===== src/rtl/opfetch_pkg.sv =====
// Shared definitions for the operand-fetch slice.
//   DW_DEF / AW_DEF : default data and register-index widths
//   REG_ZERO        : index of the hard-wired zero register
//   src_sel_e       : where an operand is taken from
//   pick_src        : source selection for one operand
package opfetch_pkg;

  localparam int unsigned DW_DEF   = 32;
  localparam int unsigned AW_DEF   = 5;
  localparam int unsigned REG_ZERO = 0;

  typedef enum logic [1:0] {
    SRC_ZERO   = 2'd0,
    SRC_BYPASS = 2'd1,
    SRC_RF     = 2'd2
  } src_sel_e;

  // r0 takes priority over a bypass hit so a writeback to r0 never leaks through.
  function automatic src_sel_e pick_src(input logic is_zero, input logic wb_hit);
    if (is_zero) begin
      return SRC_ZERO;
    end else if (wb_hit) begin
      return SRC_BYPASS;
    end else begin
      return SRC_RF;
    end
  endfunction

endpackage


===== src/rtl/reg_scoreboard.sv =====
// Pending-write scoreboard: one bit per architectural register.
//   clk, rst            : clock, async active-high reset (clears all bits)
//   i_clr, i_clr_idx    : writeback retires the pending write to i_clr_idx
//   i_set, i_set_idx    : an accepted instruction will write i_set_idx
//   i_rs1, i_rs2, i_rd  : lookup indices
//   o_pend_rs1/rs2/rd   : pending state of each lookup index, already
//                         discounting a same-cycle clear of that index
module reg_scoreboard
  import opfetch_pkg::*;
#(
  parameter int unsigned AW = AW_DEF
) (
  input  logic          clk,
  input  logic          rst,
  input  logic          i_clr,
  input  logic [AW-1:0] i_clr_idx,
  input  logic          i_set,
  input  logic [AW-1:0] i_set_idx,
  input  logic [AW-1:0] i_rs1,
  input  logic [AW-1:0] i_rs2,
  input  logic [AW-1:0] i_rd,
  output logic          o_pend_rs1,
  output logic          o_pend_rs2,
  output logic          o_pend_rd
);

  localparam int unsigned NREG = 2 ** AW;

  logic [NREG-1:0] r_pend;
  logic [NREG-1:0] w_pend_nxt;

  // Clear first, then set: a new writer issued in the same cycle as the
  // retiring write to the same index keeps the bit set.
  always_comb begin
    w_pend_nxt = r_pend;
    if (i_clr) begin
      w_pend_nxt[i_clr_idx] = 1'b0;
    end
    if (i_set && (i_set_idx != AW'(REG_ZERO))) begin
      w_pend_nxt[i_set_idx] = 1'b1;
    end
    w_pend_nxt[REG_ZERO] = 1'b0;
  end

  always_ff @(posedge clk or posedge rst) begin
    if (rst) begin
      r_pend <= '0;
    end else begin
      r_pend <= w_pend_nxt;
    end
  end

  always_comb begin
    o_pend_rs1 = r_pend[i_rs1] && !(i_clr && (i_clr_idx == i_rs1));
    o_pend_rs2 = r_pend[i_rs2] && !(i_clr && (i_clr_idx == i_rs2));
    o_pend_rd  = r_pend[i_rd]  && !(i_clr && (i_clr_idx == i_rd));
  end

endmodule


===== src/rtl/operand_fetch.sv =====
// Operand fetch stage between decode and execute.
//   in_*      : decoded instruction handshake (rs1, rs2, rd, wr_en)
//   sel_o1/2  : register-file read selects (combinational from in_rs1/2)
//   Op1/Op2   : register-file read data
//   wb_*      : snooped register-file write port
//   out_*     : registered operands + rd/wr_en to execute (1-cycle latency)
// RAW/WAW hazards against pending writes stall in_ready; a writeback in the
// same cycle resolves the hazard and is bypassed into the operand.
module operand_fetch
  import opfetch_pkg::*;
#(
  parameter int unsigned DW = DW_DEF,
  parameter int unsigned AW = AW_DEF
) (
  input  logic          clk,
  input  logic          rst,
  input  logic          in_valid,
  output logic          in_ready,
  input  logic [AW-1:0] in_rs1,
  input  logic [AW-1:0] in_rs2,
  input  logic [AW-1:0] in_rd,
  input  logic          in_wr_en,
  output logic [AW-1:0] sel_o1,
  output logic [AW-1:0] sel_o2,
  input  logic [DW-1:0] Op1,
  input  logic [DW-1:0] Op2,
  input  logic          wb_valid,
  input  logic [AW-1:0] wb_sel,
  input  logic [DW-1:0] wb_data,
  output logic          out_valid,
  input  logic          out_ready,
  output logic [DW-1:0] out_a,
  output logic [DW-1:0] out_b,
  output logic [AW-1:0] out_rd,
  output logic          out_wr_en
);

  logic          w_pend_rs1;
  logic          w_pend_rs2;
  logic          w_pend_rd;
  logic          w_rd_nonzero;
  logic          w_hazard;
  logic          w_accept;
  src_sel_e      w_src1;
  src_sel_e      w_src2;
  logic [DW-1:0] w_opa;
  logic [DW-1:0] w_opb;

  logic          r_valid;
  logic [DW-1:0] r_a;
  logic [DW-1:0] r_b;
  logic [AW-1:0] r_rd;
  logic          r_wr_en;

  reg_scoreboard #(
    .AW (AW)
  ) u_sb (
    .clk        (clk),
    .rst        (rst),
    .i_clr      (wb_valid),
    .i_clr_idx  (wb_sel),
    .i_set      (w_accept && in_wr_en),
    .i_set_idx  (in_rd),
    .i_rs1      (in_rs1),
    .i_rs2      (in_rs2),
    .i_rd       (in_rd),
    .o_pend_rs1 (w_pend_rs1),
    .o_pend_rs2 (w_pend_rs2),
    .o_pend_rd  (w_pend_rd)
  );

  assign sel_o1 = in_rs1;
  assign sel_o2 = in_rs2;

  always_comb begin
    w_rd_nonzero = (in_rd != AW'(REG_ZERO));
    w_hazard     = in_valid && (w_pend_rs1 || w_pend_rs2
                                || (in_wr_en && w_rd_nonzero && w_pend_rd));
    in_ready     = !w_hazard && (!r_valid || out_ready);
    w_accept     = in_valid && in_ready;
  end

  always_comb begin
    w_src1 = pick_src(in_rs1 == AW'(REG_ZERO), wb_valid && (wb_sel == in_rs1));
    w_src2 = pick_src(in_rs2 == AW'(REG_ZERO), wb_valid && (wb_sel == in_rs2));
    w_opa  = '0;
    w_opb  = '0;
    case (w_src1)
      SRC_BYPASS: w_opa = wb_data;
      SRC_RF:     w_opa = Op1;
      default:    w_opa = '0;
    endcase
    case (w_src2)
      SRC_BYPASS: w_opb = wb_data;
      SRC_RF:     w_opb = Op2;
      default:    w_opb = '0;
    endcase
  end

  always_ff @(posedge clk or posedge rst) begin
    if (rst) begin
      r_valid <= 1'b0;
      r_a     <= '0;
      r_b     <= '0;
      r_rd    <= '0;
      r_wr_en <= 1'b0;
    end else if (w_accept) begin
      r_valid <= 1'b1;
      r_a     <= w_opa;
      r_b     <= w_opb;
      r_rd    <= in_rd;
      r_wr_en <= in_wr_en;
    end else if (out_ready) begin
      r_valid <= 1'b0;
    end
  end

  assign out_valid = r_valid;
  assign out_a     = r_a;
  assign out_b     = r_b;
  assign out_rd    = r_rd;
  assign out_wr_en = r_wr_en;

endmodule

===== config.mk =====
export PLATFORM = asap7
export DESIGN_NAME = operand_fetch
export DESIGN_NICKNAME = d
export VERILOG_FILES = /design/src/rtl/opfetch_pkg.sv /design/src/rtl/reg_scoreboard.sv /design/src/rtl/operand_fetch.sv
export SDC_FILE = /design/constraint.sdc
export NUM_CORES = 1
export LEC_CHECK = 0
export ABC_AREA = 1
export BUFFER_PORTS_ARGS = -buffer_cell BUFx2_ASAP7_75t_R
export CAP_MARGIN = 5
export CELL_PAD_IN_SITES_DETAIL_PLACEMENT = 1
export CELL_PAD_IN_SITES_GLOBAL_PLACEMENT = 1
export CORE_MARGIN = 1.2
export CORE_UTILIZATION = 44
export CORNER = TC
export CTS_BUF_LIST = BUFx8_ASAP7_75t_R
export CTS_CLUSTER_DIAMETER = 50
export DETAILED_ROUTE_END_ITERATION = 10
export PLACE_DENSITY = 0.91
export SLEW_MARGIN = 20
export SYNTH_ARGS = -nofsm -noshare
export SYNTH_HDL_FRONTEND = slang
export SYNTH_SLANG_ARGS = --single-unit

===== constraint.sdc =====
# times in ps, capacitances in fF
create_clock -name clk -period 350 [get_ports clk]
set_input_delay 35 -clock clk [delete_from_list [all_inputs] [get_ports clk]]
set_output_delay 35 -clock clk [all_outputs]
set_load 2 [all_outputs]

[After elaboration in Yosys (flattened, before gate mapping)]
Index checks and enable logic that the tools add are counted.
Word-level totals
  logic and storage cells: 69
  bits of input ports: 122
  memories: 0
  latch bits: 0
  bits in registers: 102
  ROM bits: 0
  memory bits (writable): 0
  output and inout bits: 82
Cells by class
  magnitude comparators: 6
  bitwise operators: 3
  muxes and demuxes: 20
  multipliers: 0
  divide/modulo/power cells: 0
  equal/unequal tests: 7
  add/subtract/negate cells: 0
  shift operators: 0
  reductions and logical operators: 27
Operators by type and width (count)
  32-bit one-hot mux with 2 select lines: 2
  32-bit 2-to-1 mux: 2
  32-bit bitwise AND: 1
  32-bit inverter: 1
  32-bit OR: 1
  5-bit by 6-bit < comparator with 1-bit output, second input constant: 4
  1-bit binary-select mux with 5-bit select: 3
  5-bit == test: 3
  1-bit logical AND: 15
  1-bit demux with 5-bit select: 2
  5-bit by 1-bit greater-or-equal comparator with 1-bit output, second input constant: 2
  5-bit zero test: 2
  2-bit 2-to-1 mux: 4
  1-bit 2-to-1 mux: 7
  1-bit zero test: 5
  5-bit nonzero test: 1
  2-bit by 1-bit == test with 1-bit output, second input constant: 2
  2-bit == test, second input constant: 2
  1-bit logical OR: 3
  2-bit nonzero test: 1

[Depth between registers and ports, before layout]
Gate-level depths: netlist (run 1).
  word-level depth: 13
  depth in mapped cells: 15
  depth with buffers taken out: 11

[Modules after synthesis]
From an unflattened synthesis (run 1), not the netlist that was laid out.
Unflattened totals
  cells, all modules: 1057
  area total of the unflattened synthesis: 127.560 um^2
By module, submodules not included
  operand_fetch: times used 1, area an instance 80.161 um^2, cells each 664
  reg_scoreboard: times used 1, area an instance 47.400 um^2, cells each 393

[Worst setup path after synthesis (run 1)]
OpenSTA, ideal clock, no wires.
  kind: input-to-reg
  start point: input in_rd[0]
  end point: register r_a[0], in the netlist out_a[0]
  data arrival time: 297.6 ps
  data required time: 323.1 ps
  stages on the path: 14
  path slack: 25.5 ps
  cells stage by stage: BUFx3 INVx3 BUFx6f NOR2x1 OAI21x1 AOI21x1 NOR2x1 NAND2x1 OAI21x1 NAND3x2 NOR3x2 BUFx6f BUFx3 OAI21x1
On the way
  word-level cells in the longest chain between the ends: 10
Ends and longest elaborated chain
  start: declaration: line operand_fetch.sv:21  | input logic [AW-1:0] in_rd,
  parallel branches: the longest is 4 deep, another holds 1-bit binary-select mux with 5-bit select
  1-bit logical AND *: line operand_fetch.sv:78  | || (in_wr_en && w_rd_nonzero && w_pend_rd));
  1-bit logical OR *: line operand_fetch.sv:78
  1-bit logical AND *: line operand_fetch.sv:77  | w_hazard = in_valid && (w_pend_rs1 || w_pend_rs2
  1-bit zero test *: line operand_fetch.sv:79  | in_ready = !w_hazard && (!r_valid || out_ready);
  1-bit logical AND *: line operand_fetch.sv:79
  1-bit logical AND *: line operand_fetch.sv:80  | w_accept = in_valid && in_ready;
  end signal: assignment: line operand_fetch.sv:109  | r_a <= w_opa;
  end: declaration: line operand_fetch.sv:50  | logic [DW-1:0] r_a;
Every way passes the cells marked *. The select of a mux whose other input is x is not followed.
A chain may end at the register's enable or synchronous reset.

[Worst setup path after layout (run 1)]
  start point: register u_sb.r_pend[21]
  end point: register r_a[14], in the netlist out_a[14]
On the way
  word-level cells in the longest chain between the ends: 9
Ends and longest elaborated chain
  start: declaration: line reg_scoreboard.sv:29  | logic [NREG-1:0] r_pend;
  start signal: assignment: line reg_scoreboard.sv:49  | r_pend <= w_pend_nxt;
  1-bit binary-select mux with 5-bit select, on equally long branches: line reg_scoreboard.sv:54, reg_scoreboard.sv:55, reg_scoreboard.sv:56
  1-bit 2-to-1 mux, on equally long branches: line reg_scoreboard.sv:54, reg_scoreboard.sv:55, reg_scoreboard.sv:56
  1-bit logical AND, on equally long branches: line reg_scoreboard.sv:54, reg_scoreboard.sv:55, reg_scoreboard.sv:56
  1-bit logical OR or 1-bit logical AND (tied branches): line operand_fetch.sv:77, operand_fetch.sv:78
  1-bit logical OR *: line operand_fetch.sv:78
  1-bit logical AND *: line operand_fetch.sv:77
  1-bit zero test *: line operand_fetch.sv:79
  1-bit logical AND *: line operand_fetch.sv:79
  1-bit logical AND *: line operand_fetch.sv:80
Every way passes the cells marked *; elsewhere a longest branch is shown, timed or not. The select of a mux whose other input is x is not followed.

==> impl_metrics.toml, run 1 <==
[run_status]
run_status = "finished with violations"
failed_checks = "negative setup slack"

[sta]
setup-violations-final = 66
final-max-slew-violation-count = 0
setup_total_negative_slack_ps = -298
worst_slew_margin_rel_pct = 54.5
unrepaired_setup_endpoints_after_global_routing = "true"
fmaxAchievable_mhz = 2760
layout_worst_path_cycle_share_pct = 103
final_hold_viol_count = 0
finalClockSkew_ps = 4.70
timing.final.crit_period_ps = 362
layout_setup_ws_ps = -12.1
timing_worst_slew_pin_value_ps = 145

[power]
netSwitchingFraction_pct = 40.3
clkPwrFrac_pct = 15.6
p_leak_nw = 103
power.share.sequential_pct = 41.2
combPwrFrac_pct = 43.3
ir_drop_mv = 4.89
net-switching-power_w = 0.000630
intPower_w = 0.000933
power-per-cell-area_nw_per_um2 = 11300

[synthesis]
yosys-top-cells-area = "DFFASRHQNx1, OAI21x1, AO22x1, NOR2x1, NAND2x1"
postSynth.asyncResetShare_pct = 100
synthMostInstantiatedCell = "OAI21x1"
syn_area_per_cell_um2 = 0.133
synthesis.yosys.warnings = 1
post_synth_most_frequent_cells = "OAI21x1, INVx1, DFFASRHQNx1"
synth-main-ff-cell = "DFFASRHQNx1"
post-synth-top-area-fraction_pct = 35.9
mappedNetlistArea_um2 = 108
synth_cell_type_count = 32
synth-seq-area-share_pct = 35.9
cells_after_synthesis = 811
synth.ff_latch_count = 102
synthDominantAreaCellType = "DFFASRHQNx1"

[floorplanning]
rows = 57
die_x_um = 18.1
floorplan.initialDensity_pct = 44.9
ioPinCount = 204
design.core.area_um2 = 240
die_h_um = 18.1
floorplan.die_area_um2 = 326

[placed_design]
port_buffers = 203
gp_congestion = 0.585
placed_cells = 1243
dp.final_hpwl_mm = 2.47

[cells_and_area]
area_of_the_multi_input_gates_um2 = 57.9
register_area_um2 = 38.7
layout-drive-gt1-share_pct = 32.9
postLayoutCoreUtil_pct = 57.8
antenna_cells_inserted = 0
layout.nets = 1275
filler_cell_count = 1774
syn2layout_area_growth_pct = 28.8
final_cell_count_no_fill = 1272

[clock_network]
cts_tree = "built"
clock-sinks = 102
ctsRootBufferMaster = "BUFx8"
clock_path_buffers = 2
worstSkewPairLatency_ps = 58
htree_levels = 3
number_of_buffers_created_by_cts = 9
cts.clk_slew.worst_paths_ps = 22

[worst_hold_path]
min_path_type = "input pin to flip-flop"
timing.hold.worst_path_depth = 3

[detailed_routing]
detail_route.first_pass.iterations = 4
via_count = 9050
drt_wirelength_mm = 3.22
drt_drc_violations_left = 0
detail_route.vias_per_cell = 7.11
final_antenna_net_count = 0
routedWlPerCell_um = 2.53
detailedRoute.firstIterationViolations = 208

[setup_path]
timing.reg2reg.worst_path_depth = 13
arrival_ps = 413
critical_path_peak_fanout = 14
path_class = "flip-flop to flip-flop"
crit_path_cell_trace = "NOR2x1 > OAI21x1 > AOI21x1 > NOR3x1 > AOI21x1 > NAND2x1 > NAND3x2 > BUFx3 > NOR3x2 > BUFx12f > BUFx6f > NAND2x1 > OAI21x1"
worst_path_max_delay_cell = "DFFASRHQNx1"
end_kind = "flip-flop"
worst_ep_required_time_ps = 401
cp_launch_type = "flip-flop"
critical_path_max_stage_delay_ps = 85

[global_routing]
grt_pass1_vias = 8386
globalRouteOverflowTotal = 0
pin_count_of_the_biggest_net_entering_global_routing = 43
first_pass_grt_wire_length_mm = 4.60
total_grt_usage_pct = 11.2

[flow_run]
max_cap_violations = 0
==> cell usage in the layout, fill, tap and decap left out, drive strengths merged <==
cell         n
CKINVDC      1
NOR3         3
OR3         35
AO21        37
OAI21      133
TIEHI      102
XNOR2       11
NAND2       93
OR2          1
DFFASRHQN  102
AOI21       30
BUF        304
AND2         3
AOI22       17
AND3        21
AO22        64
OA21         3
INV        129
NOR2        66
NAND3        2
AND4         1
==> metal layers <==
metal	wire [um]	track usage (%)	share of wire, %	vias up
M5	122	2.72	3.8	0
M7	0	0	0	-
M4	393	2.71	12	106
M1	-	-	-	3255
M6	0	0	0	0
M3	1640	23.8	51	670
M2	1060	25.2	33	5019
==> cell type report <==
| type | instances | share of cell area [%] |
|---|---|---|
| timing repair buffer | 294 | 18.9 |
| clock inverter | 6 | 0.609 |
| inverter | 124 | 4.08 |
| tie | 102 | 3.21 |
| tap | 114 | 2.39 |
| sequential | 102 | 27.8 |
| multi-input combinational | 520 | 41.7 |
| clock buffer | 10 | 1.26 |
==> kinds of logic after synthesis <==
family | synth area share (%)
compound gates | 31.0
xor+xnor | 1.64
buf+inv | 10.8
flops | 35.9
other cells | 0.0406
simple gates | 20.6
==> power groups by stage <==
stage          combinational (W)  clock (W)  sequential [W]
2_1_floorplan           0.000415          0        0.000637
3_3_place_gp            0.000640          0        0.000648
3_5_place_dp            0.000651          0        0.000653
4_1_cts                 0.000659   0.000244        0.000642
5_1_grt                 0.000711   0.000255        0.000652
6_report                0.000676   0.000243        0.000644
==> timing repair <==
item / 4_1_cts / 5_1_grt
endpoints found under the setup margin: 1 / 90
endpoints found under the hold margin: 1 / 4
pin swaps: 16 / 9
hold buffers: 1 / 1
gates cloned: 0 / 4
gates resized for setup: 5 / 30
setup buffers: 3 / 4
==> worst paths after layout <==
path / slack, ps / start / end
max in group asynchronous: 228 / rst / out_a[28]$_DFFE_PP0P_
max reg2reg: -12 / u_sb.r_pend[21]$_DFF_PP0_ / out_a[14]$_DFFE_PP0P_
min reg2reg: 55 / out_b[21]$_DFFE_PP0P_ / out_b[21]$_DFFE_PP0P_
max: -12 / u_sb.r_pend[21]$_DFF_PP0_ / out_a[14]$_DFFE_PP0P_
min in group asynchronous: 16 / rst / out_rd[2]$_DFFE_PP0P_
min: 6 / in_wr_en / out_wr_en$_DFFE_PP0P_
==> registers in the layout (all words and copies together), names as in the netlist <==
register	cells
out_rd	5
out_valid	1
out_a	32
u_sb.r_pend	31
out_wr_en	1
out_b	32
==> through the flow <==
| step | worst slack, ps | power [W] | hold slack, ps | area, um2 |
|---|---|---|---|---|
| after global routing | -23.2 | 0.00162 | 6.03 | 139 |
| after CTS | -3.13 | 0.00155 | 3.14 | 136 |
| after global placement | 0.604 | 0.00129 | 55.9 | 133 |
| after floorplan | 25.5 | 0.00105 | 39.4 | 112 |
| final | -12.1 | 0.00156 | 6.16 | 139 |
| after detailed placement | -7.00 | 0.00130 | 56.5 | 133 |
==> critical path: cells and delay by family (launching register included) <==
family | cells | cell delay [ps]
buffers and inverters | 3 | 84
DFF | 1 | 85
and+or+nand+nor | 6 | 106
AOI/OAI and AO/OA | 4 | 63
Note: power is estimated with default switching activity, not from simulation.
==> inputs of run 2 (changes only) <==
--- a/config.mk
+++ b/config.mk
@@ -21,3 +21,4 @@
 export SYNTH_ARGS = -nofsm -noshare
 export SYNTH_HDL_FRONTEND = slang
 export SYNTH_SLANG_ARGS = --single-unit
+export TNS_END_PERCENT = 50
==> run 2 against run 1 <==
The run still ends with negative setup slack unresolved. Design area fell by 0.44%. Clock skew decreased by 0.057 ps. Combinational power down 0.6%. Final cell count is the same. Register-to-register slack better by 4 ps. Worst setup slack gained 4.5 ps. Core utilization fell by 0.26 points. Critical path depth rose by 1. Count of clock-buffer cells in the layout unchanged. Sequential share of layout area increased by 0.12 points. Largest cell class unchanged.
==> impl_metrics.toml, run 2 (synthesis results as in run 1) <==
[clock_network]
cts_tree = "built"
clock-sinks = 102
number_of_buffers_created_by_cts = 9
clock_path_buffers = 2
cts.clk_slew.worst_paths_ps = 21
htree_levels = 3
worstSkewPairLatency_ps = 58
ctsRootBufferMaster = "BUFx8"

[floorplanning]
die_x_um = 18.1
ioPinCount = 204
die_h_um = 18.1
floorplan.initialDensity_pct = 44.9
rows = 57
design.core.area_um2 = 240
floorplan.die_area_um2 = 326

[sta]
finalClockSkew_ps = 4.64
fmaxAchievable_mhz = 2800
setup_total_negative_slack_ps = -194
layout_setup_ws_ps = -7.59
worst_slew_margin_rel_pct = 53.6
final-max-slew-violation-count = 0
timing_worst_slew_pin_value_ps = 149
unrepaired_setup_endpoints_after_global_routing = "true"
final_hold_viol_count = 0
timing.final.crit_period_ps = 358
finalHoldWorstSlack_ps = 6.68
setup-violations-final = 68
layout_worst_path_cycle_share_pct = 102

[placed_design]
gp_congestion = 0.585
dp.final_hpwl_mm = 2.47
placement.setup.worst_slack_ps = -7.00
placed_cells = 1243
port_buffers = 203

[setup_path]
path_class = "flip-flop to flip-flop"
worst_path_max_delay_cell = "DFFASRHQNx1"
cpLargestDelayFamily = "buffers and inverters"
cp_launch_type = "flip-flop"
cp_common_cell = "BUFx6f"
worst-path-buf-inv = 5
critical_path_max_stage_delay_ps = 80
arrival_ps = 409
crit_path_cell_trace = "INVx1 > AOI22x1 > AOI21x1 > NOR2x1 > NAND2x1 > OAI21x1 > NAND3x2 > BUFx3 > NOR3x2 > BUFx6f > BUFx6f > BUFx6f > NAND2x1 > OAI21x1"
worst_ep_required_time_ps = 401
end_kind = "flip-flop"
critical_path_peak_fanout = 9

[power]
intPower_w = 0.000931
net-switching-power_w = 0.000628
power-per-cell-area_nw_per_um2 = 11300
report.power.total_w = 0.00156
netSwitchingFraction_pct = 40.3
power.share.sequential_pct = 41.3
p_leak_nw = 102
combPwrFrac_pct = 43.1
clkPwrFrac_pct = 15.6
ir_drop_mv = 4.41

[detailed_routing]
routedWlPerCell_um = 2.52
via_count = 8982
final_antenna_net_count = 0
detailedRoute.firstIterationViolations = 183
detail_route.first_pass.iterations = 4
drt_drc_violations_left = 0
drt_wirelength_mm = 3.20
detail_route.vias_per_cell = 7.06

[flow_run]
max_cap_violations = 0

[global_routing]
pin_count_of_the_biggest_net_entering_global_routing = 43
grt_pass1_vias = 8386
total_grt_usage_pct = 11.2
first_pass_grt_wire_length_mm = 4.60
globalRouteOverflowTotal = 0

[cells_and_area]
syn2layout_area_growth_pct = 28.2
most-common-layout-cells = "BUFx2, OAI21x1, INVx1, DFFASRHQNx1, TIEHIx1"
antenna_cells_inserted = 0
commonest_non_fill_non_tap_cell_in_the_layout = "BUFx2"
filler_cell_count = 1774
layout.nets = 1275
final_cell_count_no_fill = 1272
layout-drive-gt1-share_pct = 32.5

[run_status]
failed_checks = "negative setup slack"
run_status = "finished with violations"

[worst_hold_path]
min_path_type = "input pin to flip-flop"
run 2: changes by cell type in the layout (fill, tap and decap cells not counted):
| cell | change |
|---|---|
| BUFx12f | -2 |
| BUFx3 | +2 |
| BUFx4f | -1 |
| BUFx6f | +1 |
| NAND2x1 | +5 |
| NAND2x2 | -5 |
run 2: what timing repair did:
action                     4_1_cts  5_1_grt
setup endpoints to repair        1       90
gates resized for setup          5       20
hold buffers                     1        1
pin swaps                       16        9
setup buffers                    3        4
gates cloned                     0        4
hold endpoints to repair         1        4
run 2: metal layers:
layer	routed length [um]	track usage, %	up-vias
M7	0	0	-
M6	2	0	0
M5	124	2.72	2
M4	396	2.71	110
M3	1620	23.8	667
M2	1050	25.2	4948
M1	-	-	3255
run 2: tightest hold or removal path, cell delays in order:
cell and delay, ps:
BUFx2 20, NAND2x2 15, OAI21x1 8
run 2: worst paths after layout:
check,startpoint,to,slack (ps),cells past startpoint
setup reg to reg,u_sb.r_pend[19]$_DFF_PP0_,out_b[28]$_DFFE_PP0P_,-8,14
hold / removal,in_wr_en,out_wr_en$_DFFE_PP0P_,7,3
setup / recovery,u_sb.r_pend[19]$_DFF_PP0_,out_b[28]$_DFFE_PP0P_,-8,14
hold reg to reg,out_b[4]$_DFFE_PP0P_,out_b[4]$_DFFE_PP0P_,55,1
max in group asynchronous,rst,out_a[28]$_DFFE_PP0P_,229,4
min in group asynchronous,rst,out_rd[2]$_DFFE_PP0P_,16,3
run 2: layout make-up:
| cell class | instances | area, um2 | share of cell area (%) |
|---|---|---|---|
| clock buffers | 10 | 1.75 | 1.27 |
| clock inverters | 6 | 0.846 | 0.612 |
| inverters | 124 | 5.67 | 4.10 |
| multi-input cells | 520 | 57.6 | 41.6 |
| flip-flops and latches | 102 | 38.7 | 28.0 |
| well taps | 114 | 3.32 | 2.40 |
| tie cells | 102 | 4.46 | 3.23 |
| repair buffers | 294 | 26.0 | 18.8 |
run 2: per-stage QoR:
step                util, %  instance area (um2)
floorplan                 -                  112
global placement       55.3                  133
detailed placement     55.3                  133
CTS                    56.6                  136
global route           57.6                  138
finish                 57.6                  138
run 2: power by group through the flow:
| stage | combinational [W] | clock, W | sequential [W] |
|---|---|---|---|
| floorplan | 0.000415 | 0 | 0.000637 |
| global placement | 0.000640 | 0 | 0.000648 |
| detailed placement | 0.000651 | 0 | 0.000653 |
| CTS | 0.000659 | 0.000244 | 0.000642 |
| global route | 0.000708 | 0.000255 | 0.000652 |
| finish | 0.000672 | 0.000243 | 0.000644 |
